File: config.mk
export PLATFORM = ihp-sg13g2
export DESIGN_NAME = gpi_link_arbiter
export DESIGN_NICKNAME = d
export VERILOG_FILES = /design/src/rtl/gpi_link_arbiter.sv
export SDC_FILE = /design/constraint.sdc
export NUM_CORES = 1
export LEC_CHECK = 0
export BUFFER_PORTS_ARGS = -buffer_cell sg13g2_buf_2
export CORE_MARGIN = 24
export CORE_UTILIZATION = 45
export DETAILED_ROUTE_END_ITERATION = 6
export PLACE_DENSITY = 0.74
export SETUP_SLACK_MARGIN = 0.2
export SKIP_LAST_GASP = 1
export SLEW_MARGIN = 30
export SYNTH_ARGS = -nofsm -noshare
export SYNTH_HDL_FRONTEND = slang
export SYNTH_SLANG_ARGS = --single-unit
export TNS_END_PERCENT = 100
File: constraint.sdc
create_clock -name clk -period 1.6 [get_ports clk]
set_input_delay 0.16 -clock clk [delete_from_list [all_inputs] [get_ports clk]]
set_output_delay 0.16 -clock clk [all_outputs]
set_load 0.05 [all_outputs]
File: src/rtl/gpi_link_arbiter.sv
// Two-requester round-robin arbiter driving a strobed GPO/ACK link.
// Each accepted word is held on GPO for a setup phase, an ACK-high phase
// and a hold phase; the receiver captures GPO on the falling edge of ACK.
module gpi_link_arbiter #(
  parameter int unsigned SETUP_CYC = 2,
  parameter int unsigned HIGH_CYC  = 4,
  parameter int unsigned HOLD_CYC  = 2
) (
  input  logic        clk,
  input  logic        reset,
  input  logic        req0_valid,
  input  logic [22:0] req0_data,
  output logic        req0_ready,
  input  logic        req1_valid,
  input  logic [22:0] req1_data,
  output logic        req1_ready,
  output logic [22:0] GPO,
  output logic        ACK,
  output logic        busy,
  output logic        last_grant
);

  typedef enum logic [1:0] {
    IDLE,
    SETUP,
    STROBE,
    HOLD
  } state_t;

  localparam logic [7:0] SETUP_LAST = 8'(SETUP_CYC - 1);
  localparam logic [7:0] HIGH_LAST  = 8'(HIGH_CYC - 1);
  localparam logic [7:0] HOLD_LAST  = 8'(HOLD_CYC - 1);

  state_t     state;
  logic [7:0] cnt;
  logic       grant;
  logic       any_valid;

  assign any_valid = req0_valid | req1_valid;

  // Round-robin pick: on contention the requester not served last wins
  always_comb begin
    grant = 1'b0;
    if (req0_valid && req1_valid) begin
      grant = ~last_grant;
    end else if (req1_valid) begin
      grant = 1'b1;
    end
  end

  // Readys are only offered while idle; reset is folded in because the
  // state register sits at IDLE throughout reset.
  assign req0_ready = ~reset & (state == IDLE) & req0_valid & ~grant;
  assign req1_ready = ~reset & (state == IDLE) & req1_valid &  grant;
  assign busy       = (state != IDLE);

  // Transfer sequencer: load word, setup, strobe ACK, hold, back to idle
  always_ff @(posedge clk or posedge reset) begin
    if (reset) begin
      state      <= IDLE;
      cnt        <= '0;
      GPO        <= '0;
      ACK        <= 1'b0;
      last_grant <= 1'b1;
    end else begin
      case (state)
        IDLE: begin
          if (any_valid) begin
            GPO        <= grant ? req1_data : req0_data;
            last_grant <= grant;
            state      <= SETUP;
            cnt        <= '0;
          end
        end
        SETUP: begin
          if (cnt == SETUP_LAST) begin
            state <= STROBE;
            ACK   <= 1'b1;
            cnt   <= '0;
          end else begin
            cnt <= cnt + 8'd1;
          end
        end
        STROBE: begin
          if (cnt == HIGH_LAST) begin
            state <= HOLD;
            ACK   <= 1'b0;
            cnt   <= '0;
          end else begin
            cnt <= cnt + 8'd1;
          end
        end
        HOLD: begin
          if (cnt == HOLD_LAST) begin
            state <= IDLE;
            cnt   <= '0;
          end else begin
            cnt <= cnt + 8'd1;
          end
        end
        default: begin
          state <= IDLE;
          cnt   <= '0;
          ACK   <= 1'b0;
        end
      endcase
    end
  end

endmodule

== Word-level counts from Yosys, hierarchy flattened ==
Index checks and enable logic that the tools add are counted.
W data, S select, Z words.
Cells by class
  add/subtract/negate cells: 1
  bitwise gates (word level): 9
  equal/unequal tests: 9
  reductions and logical operators: 8
  mux-type cells: 15
Operators with widths (number)
  $mux W8: 3
  $pmux W8 S3: 1
  $mux W23: 1
  $add A8 B1 Y8 const B: 1
  $eq A8 B1 Y1 const B: 1
  $eq A8 B2 Y1 const B: 1
  $mux W2: 4
  $ne A2 B2 Y1 const B: 4
  $pmux W2 S4: 1
  $and A1 B1 Y1: 5
  $eq A2 B2 Y1 const B: 2
  $mux W1: 4
  $reduce_and A4 Y1: 1
  $reduce_bool A2 Y1: 2
  $not A1 Y1: 3
  $reduce_and A3 Y1: 1
  $eq A2 B1 Y1 const B: 1
  $logic_not A2 Y1: 1
  $pmux W1 S2: 1
  $reduce_and A2 Y1: 1
  $reduce_or A2 Y1: 1
  $logic_and A1 B1 Y1: 1
  $or A1 B1 Y1: 1
Word-level totals
  input port bits: 50
  output and inout port bits: 28
  bits in registers: 35
  logic and storage cells: 47

== Logic depth before layout (Yosys ltp) ==
Gate-level depths: netlist (run 1).
  depth after elaboration: 4
  mapped depth: 6

== Worst setup path after synthesis (run 1) ==
Ideal clock, no wire load.
  path type: register -> output
  start point: register state[0]
  end point: output req1_ready
  path buffers: 0
  slack: 529 ps
  cell stages (with the launch flop): 5
  data arrival time: 911 ps
  path through: dfrbpq_1 nor2_2 inv_4 nor2_1 nor2b_1
Between the ends
  word-level cells in the longest chain between the ends: 4
RTL lines
  start, declared: line 34  | state_t state;
  start signal, assigned: line 60  | state <= IDLE;
  start signal, assigned: line 71  | state <= SETUP;
  start signal, assigned: line 77  | state <= STROBE;
  $logic_not A2 Y1: line 54  | assign req1_ready = ~reset & (state == IDLE) & req1_valid & grant;
  $and A1 B1 Y1 (3 in a row): line 54
  end, declared: line 16  | output logic req1_ready,
No other way between the ends.

== Worst setup path after layout (run 1) ==
  start point: register state[0]
  end point: output req0_ready
Between the ends
  word-level cells in the longest chain between the ends: 4
RTL lines
  $logic_not A2 Y1: line 53  | assign req0_ready = ~reset & (state == IDLE) & req0_valid & ~grant;
  $and A1 B1 Y1 (3 in a row): line 53
  end, declared: line 13  | output logic req0_ready,
No other way between the ends.

==> metrics, run 1 <==
endpoints failing setup=0; MaxCap Viol Count=0; Gate power share=13.0%; Clock Tree Buf Depth=2; RSZ-0062 raised after global routing=false; Leak Pwr=0.1850 uW; Vias=1,426; # diodes=0; DRC Markers=0; Port Buf Inserts=77; Clk pin slew, worst setup/hold paths=about 40 ps; via/cell ratio=~5.7; Hold Slack=200.3 ps; clock power share=about 23%; All-Layer GR Usage=5.696%; gr ovfl total=0; Cells after Synth=150; final net count=298; Die Ht=132.9 um; CTS tree=built; H-tree levels=3; DR top layer=Metal4; Sw Ratio=19.12%; Max Clk Rate=roughly 800 MHz; setup TNS=0 ps; Crit Path Max Fanout=8; clock latency on the worst-skew pair=around 220 ps; largest area contributor in the netlist=dfrbpq_1; Fin. Hold Viols=0; slew margin rel.=91.58%; CP Data Arrival Time=1080 ps; Worst-Margin Slew=between 200 and 250 ps; Post-synth top cells=mux2_1 (48), dfrbpq_1 (35), o21ai_1 (9), inv_1 (7), nand3_1 (7); crit end category=primary output; critical path startpoint category=flop; final clock skew=3.973 ps; synth top area cells=dfrbpq_1 (53%), mux2_1 (27%), o21ai_1 (2.5%); DR WL/cell=28.73 um; Routed Antenna Nets=0; drt first pass iters=4; final core occ=about three fifths; Detail Placement HPWL=between 5000 and 6000 um; Core Rows=21; Worst Path Required=1440 ps; clock sinks=35; Std-Cell Core Area=6706 um2; Metal4 WL=65 um; worst hold path class=in2reg; die area=17,650 um2; die width=approximately 130 um; max-fanout violation count=0; Synth-to-Final Area Change=27.44%; global-route wire length before repair=10,620 um; Period Utilization, post-route=77.20%; sequential share of the synthesized area=52.91%; VDD IR max=0.002989 V; sequential power share=64.5%; post-CTS resize count=0; fin crit period=1235 ps; syn_area_per_cell=21.60 um2; Routed Metal3 length=roughly 3200 um; Yosys reg bits=35; pwr dens=about 460 nW/um2; clock buffer count from CTS=9; initial DRC count=52; Initial Util=48.32%; Post-Syn Area=3241 um2; max-slew violation count=0; root buffer cell=buf_4; vias in the first global route=between 1,500 and 2,000; drt total wl=7210 um; Boundary Pins=78; # Post-CTS Setup Buffers=0; critical path type=reg2out; P_int=1527 uW; initial antenna violation count=0; Hold Buf Count CTS=0; # Taps=0; layout cell share with drive strength beyond 1=37.05%; most instantiated library cell after synthesis=mux2_1; Ys Warns=1; outcome=finished clean; RD Place Congestion=0.5835; Main synth FF type=dfrbpq_1; top cell type's share of synthesized area=52.91%; P_sw=361.2 uW; wire length on Metal2=3957 um; syn_nets=200; largest net degree at the start of global routing=9; post-synth cell types=26
-- path summary, 6_finish.rpt --
kind	startpoint	end	slack, ps	cells after the start
worst max register to register	state[0]$_DFFE_PP0P_	GPO[0]$_DFFE_PP0P_	390	5
min in group asynchronous	reset	GPO[9]$_DFFE_PP0P_	310	2
max in group asynchronous	reset	GPO[22]$_DFFE_PP0P_	1030	3
worst max-delay path	state[0]$_DFFE_PP0P_	req0_ready	360	5
worst min-delay path	req1_valid	last_grant$_DFFE_PP1P_	200	3
worst min register to register	ACK$_DFFE_PP0P_	ACK$_DFFE_PP0P_	310	2
-- stage by stage --
step | cells | setup slack, ps | area (um2) | total power (uW)
after floorplan | 150 | 529.4 | 3241 | 1379
after global placement | 235 | 440.6 | 3957 | 1475
after detailed placement | 235 | 385.1 | 3957 | 1477
after CTS | 249 | 253.8 | 4115 | 1904
after global routing | 251 | 261.1 | 4130 | 1962
final | 251 | 364.7 | 4130 | 1889
-- state kept, by name, indices dropped and copies added (netlist names) --
register    count
ACK             1
GPO            23
cnt             8
last_grant      1
state           2
-- metal layers --
metal	vias up	GRT usage (%)
Metal5	-	0
Metal4	0	0
Metal3	11	9.352
Metal2	651	13.94
Metal1	764	-
-- final cells by class --
class / count / area (um2)
clock inverters: 5 / 27.22
repair buffers: 92 / 811.0
flip-flops and latches: 35 / 1715
multi-input cells: 102 / 1397
fillers: 363 / 2576
clock buffers: 9 / 130.6
inverters: 8 / 48.99
-- cell families after synthesis --
kind of cell    Yosys count  share of synthesized area [%]
compound gates           14                          4.422
xor+xnor                  1                         0.4479
buf+inv                  13                          3.975
flops                    35                          52.91
mux                      48                          26.88
simple gates             39                          11.37
-- cell usage in the layout (no fill, tap or decap), drive strengths merged --
cell / netlist / final
o21ai: 9 / 9
a21oi: 1 / 1
a21o: 1 / 1
nand2b: 4 / 4
nor2: 7 / 7
nand3: 7 / 7
nand4: 2 / 2
nand2: 6 / 6
nor2b: 2 / 2
inv: 8 / 13
and2: 4 / 4
a221oi: 2 / 2
or2: 1 / 1
or3: 1 / 1
dfrbpq: 35 / 35
nor3: 2 / 2
buf: 5 / 101
and3: 2 / 2
nor4: 1 / 1
xnor2: 1 / 1
mux2: 48 / 48
a22oi: 1 / 1
-- power groups by stage --
stage / Combinational [uW] / Sequential (uW) / Clock (uW)
global placement: 244 / 1230 / 0
CTS: 248 / 1220 / 437
finish: 246 / 1220 / 424
detailed placement: 246 / 1230 / 0
floorplan: 73.0 / 1310 / 0
global route: 262 / 1220 / 479
-- critical path: stages, from the launching register on --
cell      delay, ps
dfrbpq_1        220
nor2_2          170
inv_4            80
nor2_1           90
and3_1          140
buf_2           150
Note: power is estimated with default switching activity, not from simulation.
==> run 2, diff against run 1 <==
Clock period 1.6 ns to 1.2 ns, I/O delays scaled along.
==> metrics, run 2 (synthesis results as in run 1) <==
FF-to-FF Start=last_grant$_DFFE_PP1P_; Worst-Margin Slew=213.1 ps (+2.083 ps); Top reg by flops=GPO; final core occ=64.64% (+3.1 points); All-Layer GR Usage=5.548% (-0.15 points); Boundary Pins=78 (unchanged); final net count=305 (+2.3%); max-slew violation count=0 (unchanged); crit end category=primary output; Die Ht=132.9 um (unchanged); clock latency on the worst-skew pair=220 ps (about the same); Crit Path Max Fanout=3 (-5); die width=132.9 um (unchanged); global-route wire length before repair=10,460 um (-1.5%); Vias=1,431 (+0.35%); drt first pass iters=4 (unchanged); MaxCap Viol Count=0 (unchanged); endpoints failing setup=0 (unchanged); Port Buf Inserts=77 (unchanged); Period Utilization, post-route=approximately nine tenths; Routed Metal3 length=3160 um (-0.85%); FF-to-FF setup slack=150 ps (-240 ps); VDD IR max=0.003361 V (+12%); worst hold path class=in2reg; slew margin rel.=91.50% (about the same); reg2reg end=GPO[10]$_DFFE_PP0P_; Worst Path Required=1080 ps (-360 ps); H-tree levels=3 (unchanged); largest net degree at the start of global routing=9 (unchanged); drt total wl=7096 um (-1.6%); outcome=finished clean; fin crit period=around 1100 ps; crit path cell chain=o21ai_1 -> buf_4 -> buf_8 -> and3_1 -> buf_8; pwr dens=592.3 nW/um2 (+30%); CP peak stage delay=190 ps (-30 ps); critical path startpoint category=flop; cells on worst reg2reg path=8 (+3); Fin. Hold Viols=0 (unchanged); most used cell, CP=buf_8; # Taps=0 (unchanged); clock sinks=35 (unchanged); Leak Pwr=0.1846 uW (-0.21%); WHS Path Cells=3 (unchanged); critical path type=reg2out; CTS tree=built; Max Clk Rate=between 900 and 1000 MHz; Clock Tree Buf Depth=2 (unchanged); Std-Cell Core Area=6706 um2 (unchanged); Largest register FFs=23 (unchanged); root buffer cell=buf_4; gr ovfl total=0 (unchanged); DR WL/cell=27.29 um (-5.0%); Synth-to-Final Area Change=33.76%; initial antenna violation count=0 (unchanged); max-fanout violation count=0 (unchanged); largest registers=GPO (23), cnt (8), state (2); Initial Util=48.32% (unchanged); wire length on Metal2=3826 um (-3.3%); commonest non-fill, non-tap cell in the layout=buf_2; layout cell share with drive strength beyond 1=41.54% (+4.5 points); CP Data Arrival Time=940 ps (-140 ps); Worst Min Path Start=req1_valid; Hold Slack=155.6 ps (-44.75 ps); initial DRC count=63 (+21%); Worst Setup SP=last_grant$_DFFE_PP1P_; die area=17,650 um2 (unchanged); CP max stage cell=dfrbpq_2; Routed Antenna Nets=0 (unchanged); final clock skew=2.857 ps (-1.116 ps); RSZ-0062 raised after global routing=true; setup TNS=0 ps (unchanged); Clk pin slew, worst setup/hold paths=40 ps (about the same); via/cell ratio=5.504 (-3.1%); Metal4 WL=108 um (+66%); # diodes=0 (unchanged); Core Rows=21 (unchanged); RD Place Congestion=0.5846 (+0.19%); most frequent cells in the layout=buf_2 (79), mux2_1 (48), dfrbpq_1 (32); DRC Markers=0 (unchanged); vias in the first global route=1,496 (-0.66%); layout filler cell count=311 (-14%); Detail Placement HPWL=5740 um (-2.5%); Hold EP=last_grant$_DFFE_PP1P_; clock buffer count from CTS=9 (unchanged)
## run 2: where the power goes
group	internal, uW	switching, uW
logic	159	185
registers	1610	18.0
clock network	306	294
## run 2: stage by stage
| stage | total power [uW] | setup slack (ps) | instances | area, um2 |
|---|---|---|---|---|
| 3_5_place_dp | 1972 | 100.4 | 234 | 3984 |
| 2_1_floorplan | 1840 | 180.8 | 150 | 3248 |
| 3_3_place_gp | 1970 | 159.5 | 234 | 3984 |
| 5_1_grt | 2671 | 82.87 | 260 | 4335 |
| 4_1_cts | 2588 | 131.5 | 258 | 4291 |
| 6_report | 2567 | 141.9 | 260 | 4335 |
## run 2: layout make-up
class / instances / area, um2 / share of cell area (%)
clock inverters: 5 / 27.22 / 0.6279
flip-flops and latches: 35 / 1720 / 39.68
multi-input cells: 102 / 1404 / 32.40
clock buffers: 11 / 145.2 / 3.349
repair buffers: 99 / 988.8 / 22.81
inverters: 8 / 48.99 / 1.130
## run 2: timing repair
action | 4_1_cts | 5_1_grt
gates resized for setup | 15 | 3
setup buffers | 8 | 2
pin swaps | 3 | 1
endpoints found under the setup margin | 25 | 26
hold buffers | 0 | 0
## run 2: worst max-delay path by stage
stage,end,slack [ps],cells after the start
6_report,req0_ready,140,5
5_1_grt,req0_ready,80,5
2_1_floorplan,GPO[0]$_DFFE_PP0P_,180,5
4_1_cts,req0_ready,130,5
3_3_place_gp,GPO[11]$_DFFE_PP0P_,160,5
3_5_place_dp,GPO[10]$_DFFE_PP0P_,100,5
## run 2: layer usage
metal	global-route usage [%]	part of all wire [%]	up-vias
Metal5	0	0	-
Metal4	0	1.5	0
Metal3	8.950	45	27
Metal2	13.79	54	628
Metal1	-	-	776
## run 2: critical path: cells and delay by family, from the launching register on
kind	cells	cell delay, ps
buffers and inverters	3	300
DFF	1	190
and+or+nand+nor	1	120
AOI/OAI and AO/OA	1	110
